==> src/rtl/mxpl_writer_if.sv <==
// Memory write port of the pooled-layer writer.
// The writer drives request, address and data, and the memory answers with ready.
interface mxpl_writer_if #(
  parameter int unsigned DATAW = 20,
  parameter int unsigned ADDRW = 12
);
  logic             mem_we;
  logic [ADDRW-1:0] mem_addr;
  logic [DATAW-1:0] mem_wdata;
  logic             mem_ready;

  modport master (
    output mem_we,
    output mem_addr,
    output mem_wdata,
    input  mem_ready
  );

  modport slave (
    input  mem_we,
    input  mem_addr,
    input  mem_wdata,
    output mem_ready
  );
endinterface

==> src/rtl/mxpl_writer.sv <==
// Buffers max-pool results in a small FIFO and writes them to sequential addresses of the
// pooled-layer memory, flagging frame completion and lost results.
module mxpl_writer #(
  parameter int unsigned DATAW      = 20,
  parameter int unsigned ADDRW      = 12,
  parameter int unsigned OUT_W      = 32,
  parameter int unsigned OUT_H      = 32,
  parameter int unsigned FIFO_DEPTH = 4,
  parameter int unsigned BASE_ADDR  = 0
) (
  input  logic             clk,
  input  logic             reset,
  input  logic             start,
  input  logic [DATAW-1:0] mxpl_data,
  input  logic             mxpl_done,
  mxpl_writer_if.master    mem,
  output logic             busy,
  output logic             frame_done,
  output logic             overflow
);

  localparam int unsigned FrameLen = OUT_W * OUT_H;
  localparam int unsigned CntW     = $clog2(FrameLen + 1);
  localparam int unsigned PtrW     = $clog2(FIFO_DEPTH);
  localparam int unsigned LvlW     = PtrW + 1;

  localparam logic [CntW-1:0]  FrameCnt = CntW'(FrameLen);
  localparam logic [CntW-1:0]  LastCnt  = CntW'(FrameLen - 1);
  localparam logic [LvlW-1:0]  FullLvl  = LvlW'(FIFO_DEPTH);
  localparam logic [ADDRW-1:0] BaseAddr = ADDRW'(BASE_ADDR);

  typedef enum logic [1:0] {StIdle, StRun, StDone} state_e;

  state_e           state_q, state_d;
  logic [DATAW-1:0] fifo_q [FIFO_DEPTH];
  logic [DATAW-1:0] fifo_d [FIFO_DEPTH];
  logic [PtrW-1:0]  rd_ptr_q, rd_ptr_d;
  logic [PtrW-1:0]  wr_ptr_q, wr_ptr_d;
  logic [LvlW-1:0]  lvl_q, lvl_d;
  logic [CntW-1:0]  push_cnt_q, push_cnt_d;
  logic [CntW-1:0]  wr_cnt_q, wr_cnt_d;
  logic [ADDRW-1:0] addr_q, addr_d;
  logic             ovf_q, ovf_d;

  logic empty, full, pop, push_req, push_ok;

  assign empty    = (lvl_q == '0);
  assign full     = (lvl_q == FullLvl);
  assign push_req = (state_q == StRun) && mxpl_done;
  assign pop      = mem.mem_we && mem.mem_ready;
  // A full FIFO still takes a value when the head leaves in the same cycle.
  assign push_ok  = push_req && (push_cnt_q < FrameCnt) && (!full || pop);

  assign mem.mem_we    = (state_q == StRun) && !empty;
  assign mem.mem_addr  = addr_q;
  assign mem.mem_wdata = empty ? '0 : fifo_q[rd_ptr_q];
  assign busy          = (state_q == StRun);
  assign frame_done    = (state_q == StDone);
  assign overflow      = ovf_q;

  always_comb begin
    state_d    = state_q;
    fifo_d     = fifo_q;
    rd_ptr_d   = rd_ptr_q;
    wr_ptr_d   = wr_ptr_q;
    lvl_d      = lvl_q;
    push_cnt_d = push_cnt_q;
    wr_cnt_d   = wr_cnt_q;
    addr_d     = addr_q;
    ovf_d      = ovf_q;

    if (start) begin
      // Restart wins over any strobe or transfer in the same cycle.
      state_d    = StRun;
      rd_ptr_d   = '0;
      wr_ptr_d   = '0;
      lvl_d      = '0;
      push_cnt_d = '0;
      wr_cnt_d   = '0;
      addr_d     = BaseAddr;
      ovf_d      = 1'b0;
    end else begin
      if (push_ok) begin
        fifo_d[wr_ptr_q] = mxpl_data;
        wr_ptr_d         = wr_ptr_q + 1'b1;
        push_cnt_d       = push_cnt_q + 1'b1;
      end else if (push_req || (state_q == StDone && mxpl_done)) begin
        ovf_d = 1'b1;
      end

      if (pop) begin
        rd_ptr_d = rd_ptr_q + 1'b1;
        addr_d   = addr_q + 1'b1;
        wr_cnt_d = wr_cnt_q + 1'b1;
        if (wr_cnt_q == LastCnt) begin
          state_d = StDone;
        end
      end

      lvl_d = lvl_q + LvlW'(push_ok) - LvlW'(pop);
    end
  end

  always_ff @(posedge clk) begin
    if (reset) begin
      state_q    <= StIdle;
      fifo_q     <= '{default: '0};
      rd_ptr_q   <= '0;
      wr_ptr_q   <= '0;
      lvl_q      <= '0;
      push_cnt_q <= '0;
      wr_cnt_q   <= '0;
      addr_q     <= BaseAddr;
      ovf_q      <= 1'b0;
    end else begin
      state_q    <= state_d;
      fifo_q     <= fifo_d;
      rd_ptr_q   <= rd_ptr_d;
      wr_ptr_q   <= wr_ptr_d;
      lvl_q      <= lvl_d;
      push_cnt_q <= push_cnt_d;
      wr_cnt_q   <= wr_cnt_d;
      addr_q     <= addr_d;
      ovf_q      <= ovf_d;
    end
  end

endmodule

==> src/flat_wrapper.sv <==
// flat-port wrapper written by rule: the top's interface ports become plain ports
module mxpl_writer_flat 
#(
  parameter int unsigned DATAW      = 20,
  parameter int unsigned ADDRW      = 12,
  parameter int unsigned OUT_W      = 32,
  parameter int unsigned OUT_H      = 32,
  parameter int unsigned FIFO_DEPTH = 4,
  parameter int unsigned BASE_ADDR  = 0
)
  (clk, reset, start, mxpl_data, mxpl_done, busy, frame_done, overflow, mem_mem_we, mem_mem_addr, mem_mem_wdata, mem_mem_ready);
  mxpl_writer_if #(.DATAW(DATAW), .ADDRW(ADDRW)) mem_i ();
  input  logic clk;
  input  logic reset;
  input  logic start;
  input  logic [DATAW-1:0] mxpl_data;
  input  logic mxpl_done;
  output logic busy;
  output logic frame_done;
  output logic overflow;
  output wire logic [$bits(mem_i.mem_we)-1:0] mem_mem_we;
  output wire logic [$bits(mem_i.mem_addr)-1:0] mem_mem_addr;
  output wire logic [$bits(mem_i.mem_wdata)-1:0] mem_mem_wdata;
  input wire logic [$bits(mem_i.mem_ready)-1:0] mem_mem_ready;
  assign mem_mem_we = mem_i.mem_we;
  assign mem_mem_addr = mem_i.mem_addr;
  assign mem_mem_wdata = mem_i.mem_wdata;
  assign mem_i.mem_ready = mem_mem_ready;
  mxpl_writer #(.DATAW(DATAW), .ADDRW(ADDRW), .OUT_W(OUT_W), .OUT_H(OUT_H), .FIFO_DEPTH(FIFO_DEPTH), .BASE_ADDR(BASE_ADDR)) u_core (.clk(clk), .reset(reset), .start(start), .mxpl_data(mxpl_data), .mxpl_done(mxpl_done), .mem(mem_i), .busy(busy), .frame_done(frame_done), .overflow(overflow));
endmodule
==> config.mk <==
export PLATFORM = ihp-sg13g2
export DESIGN_NAME = mxpl_writer_flat
export DESIGN_NICKNAME = d
export VERILOG_FILES = /design/src/rtl/mxpl_writer_if.sv /design/src/rtl/mxpl_writer.sv /design/src/flat_wrapper.sv
export SDC_FILE = /design/constraint.sdc
export NUM_CORES = 1
export LEC_CHECK = 0
export BUFFER_PORTS_ARGS = -buffer_cell sg13g2_buf_2
export CORE_UTILIZATION = 55
export DETAILED_ROUTE_END_ITERATION = 7
export PLACE_DENSITY_LB_ADDON = 0.25
export RECOVER_POWER = 25
export SLEW_MARGIN = 20
export SYNTH_ARGS = -nofsm -noshare
export SYNTH_HDL_FRONTEND = slang
export SYNTH_SLANG_ARGS = --single-unit
==> constraint.sdc <==
create_clock -name clk -period 1.7 [get_ports clk]
set_input_delay 0.34 -clock clk [delete_from_list [all_inputs] [get_ports clk]]
set_output_delay 0.34 -clock clk [all_outputs]
set_load 0.03 [all_outputs]
==> flow_summary.yaml, run 1 <==
outcome:
  status: "finished, violations left"
  violations: "fanout limit"
sta:
  tightest_slew_ps: 528
  setup_violations: 0
  fin_skew_ps: 10.7
  slew_violations: 0
  drv_fanout: 1
  holdWs_ps: 138
  layout_min_cycle_time_ps: 1580
  timing.final.hold_violations: 0
  finalSetupTns_ps: 0
  relSlewSlack_pct: 78.9
  clock.fmax_ghz: 0.632
  min_period_over_period_pct: 93.1
  rsz0062_at_grt: "no"
routing:
  route.metal4.wl_um: 548
  metal2_length_um: 11900
  drt_iter0_markers: 182
  metal3_length_um: 9100
  drc: 0
  drt-pass1-iter-count: 4
  wire_per_inst_um: 24.2
  vias: 5102
  vias_per_cell: 5.75
  ant_nets: 0
  routed_wl_um: 21500
die:
  die_h_um: 178
  rows: 37
  io_pins: 61
  start_util_pct: 56.4
  coreArea_um2: 19900
  die_x_um: 178
  dieArea_um2: 31700
  tapCellCount: 0
synthesis:
  yosys.area_share.simple_pct: 22.3
  ys_warn_count: 1
  synth_seq_cells: 124
  yosysSeqAreaShare_pct: 54.0
  synth_cell_types: 34
  netlist.area_leader.share_pct: 54.0
  syn_avg_cell_area_um2: 17.5
  synth.area.top_cells: "dfrbpq_1 (54%), nand2_1 (11%), a21oi_1 (6.9%), mux4_1 (6.8%), nor2_1 (2.6%)"
  synth_xor_area_share_pct: 4.39
  synth_comb_area_leader: "simple AND/OR/NAND/NOR gates"
  synth_mux_area_share_pct: 6.94
  synth-compound-area-share_pct: 7.94
  ys.flop_type: "dfrbpq_1"
  syn_inst: 642
  netlist.top_cell.by_area: "dfrbpq_1"
  syn-cell-area_um2: 11200
clock_network:
  cts_hold_buffers: 0
  clock_latency_ps: 370
  numCtsBuffers: 49
  ctsHtreeMaxLevel: 5
  cts_tree: "built"
  clock_sinks: 124
  cts.clk_slew.worst_paths_ps: 20
  cts-root-buf: "buf_8"
  clk_path_buf_depth: 3
min_path:
  hp-class: "in2reg"
  hold_path_startpoint: "reset"
setup_path:
  cp_max_fo: 8
  arrival_ps: 1240
  crit_path_end_kind: "output pin"
  reg2reg_from: "u_core.lvl_q[2]"
  start_kind: "flop"
  startpoint: "u_core.rd_ptr_q[0]"
  timing_worst_setup_path_type: "reg2out"
  cp.required_ps: 1360
global_route:
  grtUsageTotal_pct: 9.36
  grt_start_max_net_pins: 17
  grt_pass1_wl_um: 34300
  grt_overflow: 0
  antenna_found_initial: 0
  grt_pass1_vias: 5210
job:
  cap_violations: 0
cells_and_area:
  fillerInstances: 911
  post-route-util_pct: 71.6
  area_delta_synth_final_pct: 27.0
  final_nets: 911
  drive_above_1_share_pct: 13.4
  insertedDiodeCount: 0
power_and_ir_drop:
  p_leak_nw: 439
  p_per_area_nw_per_um2: 565
  ir_drop_v: 0.00603
  power_mw: 8.07
placed_design:
  dp_hpwl_um: 15900
  gp_congestion: 0.515
  place.port_buffers: 60
[layout make-up]
type	count	area, um2	area share [%]
clock inverter	4	21.8	0.152
clock buffer	49	1500	10.5
timing repair buffer	121	1050	7.38
inverter	12	65.3	0.457
sequential	124	6080	42.6
multi-input combinational	454	4660	32.6
tie	124	900	6.30
[flip-flops by register name (all words and copies together) (netlist names)]
name	count
u_core.push_cnt_q	11
u_core.lvl_q	3
u_core.fifo_q	80
u_core.mem.mem_addr	12
u_core.rd_ptr_q	2
u_core.overflow	1
u_core.wr_cnt_q	11
u_core.wr_ptr_q	2
u_core.state_q	2
[synthesized netlist by cell type (4+ instances only)]
cell type    n
a21oi_1     86
nand2_1    175
nor4_1      10
buf_1       38
xor2_1      15
xnor2_1     19
and3_1       4
o21ai_1      5
dfrbpq_1   124
and2_1      23
nor3_1       6
nand4_1      7
mux4_1      20
nand3_1     12
or4_1        5
nor2_1      41
buf_2       10
inv_1       12
and4_1       4
[critical path: stages, from the launching register on]
cell      delay [ps]
dfrbpq_2         280
buf_8            140
buf_1            110
mux4_1           160
and2_1            80
buf_2            110
[logic make-up after synthesis]
group,count (synthesis)
and+or+nand+nor,303
AOI/OAI and AO/OA,96
xor gates and xnor gates,34
other,1
DFF,124
buffers and inverters,63
muxes,21
[cell usage in the layout, fill, tap and decap left out, drive strengths merged, types with 4 or more instances in the layout]
cell type / netlist / final
nor2: 41 / 41
inv: 12 / 16
nand2: 175 / 175
dfrbpq: 124 / 124
xor2: 15 / 15
nor3: 8 / 8
nand4: 7 / 7
and2: 23 / 23
a21oi: 87 / 87
or4: 5 / 5
mux4: 20 / 20
buf: 51 / 170
xnor2: 19 / 19
and3: 4 / 4
nor4: 12 / 12
nand3: 12 / 12
o21ai: 5 / 5
and4: 4 / 4
tiehi: 1 / 124
[repair_timing]
action	CTS	global route
resized for setup	3	3
pin swaps	0	1
setup endpoints to repair	19	29
cloned	0	0
setup buffers	0	2
[metrics by stage]
stage | cells | instance area, um2 | setup slack, ps
2_1_floorplan | 765 | 12100 | 394
3_3_place_gp | 833 | 12800 | -29.0
3_5_place_dp | 833 | 12800 | -97.0
4_1_cts | 886 | 14300 | 39.3
5_1_grt | 888 | 14300 | 51.8
6_report | 888 | 14300 | 118
[per-layer routing]
metal	vias up	part of all wire, %	global-route usage, %
Metal1	2642	-	-
Metal3	120	42	14.2
Metal2	2340	55	24.3
Metal5	-	0	0
Metal4	0	2.5	0
[power breakdown]
part           total (mW)  switching (mW)  internal (mW)
Clock                3.90            1.11           2.79
Combinational       0.183           0.129         0.0543
Sequential           3.99         0.00826           3.98
Total                8.07            1.25           6.82
[worst paths after layout]
path	slack (ps)	cells after the start	endpoint
worst max-delay path	120	5	mem_mem_wdata[14]
worst min-delay path	140	2	u_core.state_q[0]
worst max register to register	210	6	u_core.fifo_q[13]
worst min register to register	290	2	u_core.overflow
Note: power is estimated with default switching activity, not from simulation.
==> run 2: changes to the inputs <==
Settings changed: BUFFER_PORTS_ARGS -buffer_cell sg13g2_buf_2 to -buffer_cell sg13g2_buf_1.
==> run 2 against run 1 <==
The flow still finishes with violations (fanout limit). Sequential power hardly changed. Hold slack better by 57 ps. Design area is 0.75% lower. Clock power hardly changed. Power is 0.30% lower. Wire length hardly changed. Worst setup slack worse by 43 ps. Via count is 0.35% lower. Clock skew is 2.2 ps lower. Global-route usage is 0.16 points higher. Cell count is 0.11% lower. Register-to-register slack worse by 20 ps.
==> flow_summary.yaml, run 2 (same netlist as run 1, synthesis figures left out) <==
job:
  cap_violations: 0
routing:
  routed_wl_um: 21500
  drt-pass1-iter-count: 4
  vias_per_cell: 5.73
  drt_iter0_markers: 248
  wire_per_inst_um: 24.2
  ant_nets: 0
  drc: 0
  vias: 5084
die:
  io_pins: 61
  start_util_pct: 56.4
  dieArea_um2: 31700
  tapCellCount: 0
  die_h_um: 178
  die_x_um: 178
  rows: 37
  coreArea_um2: 19900
clock_network:
  cts.clk_slew.worst_paths_ps: 20
  clock_latency_ps: 360
  clk_path_buf_depth: 3
  numCtsBuffers: 49
  cts_tree: "built"
  clock_sinks: 124
  cts-root-buf: "buf_8"
  ctsHtreeMaxLevel: 5
cells_and_area:
  largest_register_ffs: 80
  regMostFlops: "u_core.fifo_q"
  drive_above_1_share_pct: 7.78
  area_delta_synth_final_pct: 26.0
  post-route-util_pct: 71.1
  mostFrequentLayoutCells: "nand2_1 (175), tiehi (124), dfrbpq_1 (123), buf_1 (104), a21oi_1 (87)"
  final_common_cell: "nand2_1"
  finalNonFillerCells: 887
  final_nets: 910
  insertedDiodeCount: 0
sta:
  tightest_slew_ps: 443
  setup_violations: 0
  layout_min_cycle_time_ps: 1630
  slew_violations: 0
  fin_skew_ps: 8.55
  timing.final.hold_violations: 0
  finalSetupTns_ps: 0
  min_period_over_period_pct: 95.6
  drv_fanout: 1
  relSlewSlack_pct: 82.3
  rsz0062_at_grt: "no"
  fin_ws_ps: 75.0
  clock.fmax_ghz: 0.615
power_and_ir_drop:
  switching_share_pct: 15.3
  p_sw_mw: 1.23
  ir_drop_v: 0.0206
  p_int_mw: 6.81
  pwr-share-seq_pct: 49.5
  pwr-share-clk_pct: 48.3
  p_leak_nw: 446
  p_per_area_nw_per_um2: 568
  combPwrFrac_pct: 2.2
setup_path:
  timing_worst_setup_path_type: "reg2out"
  cp_max_fo: 7
  arrival_ps: 1290
  start_kind: "flop"
  crit_path_end_kind: "output pin"
  cp.required_ps: 1360
global_route:
  metal4_usage_pct: 0.128
  grt_overflow: 0
  grtUsageTotal_pct: 9.52
  grtUsagemetal2_pct: 25.3
  antenna_found_initial: 0
  top_usage_layer: "Metal2"
  grt_pass1_vias: 5209
  grt_start_max_net_pins: 17
  metal3_usage_pct: 13.9
  grt_pass1_wl_um: 34800
outcome:
  status: "finished, violations left"
  violations: "fanout limit"
min_path:
  hp-class: "in2reg"
placed_design:
  place_ws_ps: 134
  gp_congestion: 0.508
  dp.cells: 832
  dp_hpwl_um: 16000
  place.port_buffers: 60
## run 2: cell types whose count changed in the layout (fill, tap and decap cells not counted)
cell,delta
nor2_1,+1
dfrbpq_2,-1
nor2_2,-1
buf_4,+1
buf_1,+45
dfrbpq_1,+1
a21oi_2,-1
buf_2,-47
nor4_1,+1
nor4_2,-1
a21oi_1,+1
## run 2: repair_timing
item | CTS | global route
gates resized for setup | 2 | 2
setup endpoints to repair | 13 | 9
pin swaps | 0 | 1
setup buffers | 0 | 2
hold buffers | 0 | 0
## run 2: final cells by class
| type | count | area (um2) |
|---|---|---|
| Sequential cell | 124 | 6080 |
| Fill cell | 897 | 5760 |
| Multi-Input combinational cell | 454 | 4640 |
| Clock buffer | 49 | 1500 |
| Timing Repair Buffer | 120 | 969 |
| Tie cell | 124 | 900 |
| Inverter | 12 | 65.3 |
| Clock inverter | 4 | 21.8 |
## run 2: worst max-delay path, cell delays in order, from the launching register on
cell,delay [ps]
dfrbpq_1,300
buf_8,150
buf_8,90
mux4_1,150
and2_1,90
buf_1,140
## run 2: final timing paths
| kind | from | cells after the start | endpoint | slack, ps |
|---|---|---|---|---|
| worst min-delay path | mxpl_data[11] | 3 | u_core.fifo_q[11] | 200 |
| worst min register to register | u_core.overflow | 2 | u_core.overflow | 300 |
| worst max-delay path | u_core.rd_ptr_q[1] | 5 | mem_mem_wdata[7] | 70 |
| worst max register to register | u_core.lvl_q[2] | 6 | u_core.fifo_q[9] | 190 |
## run 2: power by group through the flow
stage,registers (mW),logic (mW),clock network (mW)
floorplan,4.01,0.112,0
global placement,4.02,0.163,0
detailed placement,4.02,0.167,0
CTS,3.99,0.170,3.91
global route,3.99,0.197,4.07
finish,3.99,0.176,3.88
## run 2: layer usage
layer	routed length, um	share of wire (%)
Metal3	8920	41
Metal4	968	4.5
Metal5	84	0.39
Metal2	11500	54
## run 2: per-stage QoR
step	area, um2	hold slack [ps]	power (mW)
5_1_grt	14200	184	8.26
3_5_place_dp	12700	287	4.18
4_1_cts	14200	178	8.07
6_report	14200	195	8.05
3_3_place_gp	12700	280	4.18
2_1_floorplan	12100	277	4.13
==> run 3: changes to the inputs <==
Settings changed: MAX_ROUTING_LAYER set to Metal4.
==> run 3 against run 2 <==
Power about the same. Die area stayed put. Utilization is 0.073 points lower. Highest routed layer is now Metal4. Fmax fell by 0.13%. The run still ends with fanout limit unresolved. Critical path type unchanged. Sequential share of layout area about the same. Combinational power barely moved.
==> flow_summary.yaml, run 3 (same netlist as run 1, synthesis figures left out) <==
sta:
  timing.final.hold_violations: 0
  drv_fanout: 1
  slew_violations: 0
  relSlewSlack_pct: 82.2
  fin_skew_ps: 5.49
  setup_violations: 0
  clock.fmax_ghz: 0.615
  finalSetupTns_ps: 0
  min_period_over_period_pct: 95.7
  tightest_slew_ps: 446
  rsz0062_at_grt: "no"
  holdWs_ps: 194
  layout_min_cycle_time_ps: 1630
global_route:
  grt_overflow: 0
  antenna_found_initial: 0
  grt_start_max_net_pins: 17
  grt_pass1_wl_um: 34900
  grt_pass1_vias: 5233
  grtUsageTotal_pct: 13.2
clock_network:
  cts_tree: "built"
  clock_sinks: 124
  cts-root-buf: "buf_8"
  cts_hold_buffers: 0
  clock_latency_ps: 370
  ctsHtreeMaxLevel: 5
  clk_path_buf_depth: 3
  numCtsBuffers: 49
  cts_setup_buffers: 0
  cts.clk_slew.worst_paths_ps: 20
die:
  die_x_um: 178
  coreArea_um2: 19900
  dieArea_um2: 31700
  rows: 37
  io_pins: 61
  die_h_um: 178
  start_util_pct: 56.4
  tapCellCount: 0
setup_path:
  cp.required_ps: 1360
  cp_max_fo: 7
  ff2ff_path_depth: 6
  cpPeakStageDelay_ps: 290
  timing_worst_setup_path_type: "reg2out"
  startpoint: "u_core.rd_ptr_q[1]"
  crit_path_end_kind: "output pin"
  path_cells: "buf_8 > buf_8 > mux4_1 > and2_1 > buf_1"
  arrival_ps: 1290
  start_kind: "flop"
  rrSetupSlack_ps: 170
  r2r-end: "u_core.fifo_q[42]"
  reg2reg_from: "u_core.state_q[0]"
  slowest_stage: "dfrbpq_1"
  critical_path.most_common_cell: "buf_8"
routing:
  ant_nets: 0
  vias: 5093
  vias_per_cell: 5.75
  drt_iter0_markers: 307
  wire_per_inst_um: 24.4
  drt-pass1-iter-count: 4
  drc: 0
  routed_wl_um: 21600
cells_and_area:
  final_nets: 908
  regMostFlops: "u_core.fifo_q"
  largest_register_ffs: 80
  final_common_cell: "nand2_1"
  mostFrequentLayoutCells: "nand2_1 (175), tiehi (124), dfrbpq_1 (123), buf_1 (102), a21oi_1 (87)"
  insertedDiodeCount: 0
  drive_above_1_share_pct: 7.80
  area_delta_synth_final_pct: 25.9
  finish.instance_area_um2: 14200
  finalNonFillerCells: 885
placed_design:
  postPlaceCellArea_um2: 12700
  dp_hpwl_um: 16000
  gp_congestion: 0.630
  dp.cells: 832
  place.port_buffers: 60
power_and_ir_drop:
  p_per_area_nw_per_um2: 569
  ir_drop_v: 0.0211
  p_leak_nw: 447
min_path:
  whs_path_depth: 3
  min_to: "u_core.fifo_q[79]"
  hold_path_startpoint: "mxpl_data[19]"
  hp-class: "in2reg"
outcome:
  violations: "fanout limit"
  status: "finished, violations left"
job:
  cap_violations: 0
run 3: cell count changes in the layout (fill, tap and decap cells not counted):
cell   change
buf_1      -2
run 3: worst max-delay path, delay by kind of cell, from the launching register on:
kind | cells | cell delay (ps)
buffers and inverters | 3 | 390
flip-flops | 1 | 290
multiplexers | 1 | 160
AND/OR/NAND/NOR | 1 | 90
run 3: repair_timing:
action,4_1_cts,5_1_grt
endpoints found under the hold margin,0,0
pin swaps,0,1
endpoints found under the setup margin,13,9
gates resized for setup,2,2
run 3: final cells by class:
cell class / instances / area, um2
tie: 124 / 900
fill: 899 / 5780
inverter: 12 / 65.3
multi-input combinational: 454 / 4640
sequential: 124 / 6080
timing repair buffer: 118 / 954
clock buffer: 49 / 1500
clock inverter: 4 / 21.8
run 3: how the worst max path moves through the flow:
stage	slack [ps]	cells after the start	endpoint
finish	70	5	mem_mem_wdata[7]
CTS	3	4	mem_mem_wdata[3]
global route	0.3	4	mem_mem_wdata[3]
global placement	160	7	u_core.fifo_q[43]
detailed placement	130	6	u_core.fifo_q[13]
floorplan	390	4	mem_mem_wdata[11]
run 3: per-stage QoR:
step | utilization [%] | setup slack, ps | power, mW
finish | 71.0 | 72.8 | 8.05
global route | 71.0 | 0.311 | 8.25
CTS | 71.2 | 2.69 | 8.07
detailed placement | 63.5 | 134 | 4.18
global placement | 63.5 | 162 | 4.18
floorplan | - | 394 | 4.13
run 3: power by group:
part / switching, mW / internal [mW]
registers: 0.00788 / 3.98
logic: 0.127 / 0.0474
clock network: 1.10 / 2.79
run 3: metal layers:
layer	share of wire, %	wire length, um	vias up	track usage, %
Metal1	-	-	2628	-
Metal3	42	9050	132	13.9
Metal5	0	0	-	-
Metal4	3.9	834	0	0.128
Metal2	54	11700	2333	25.3
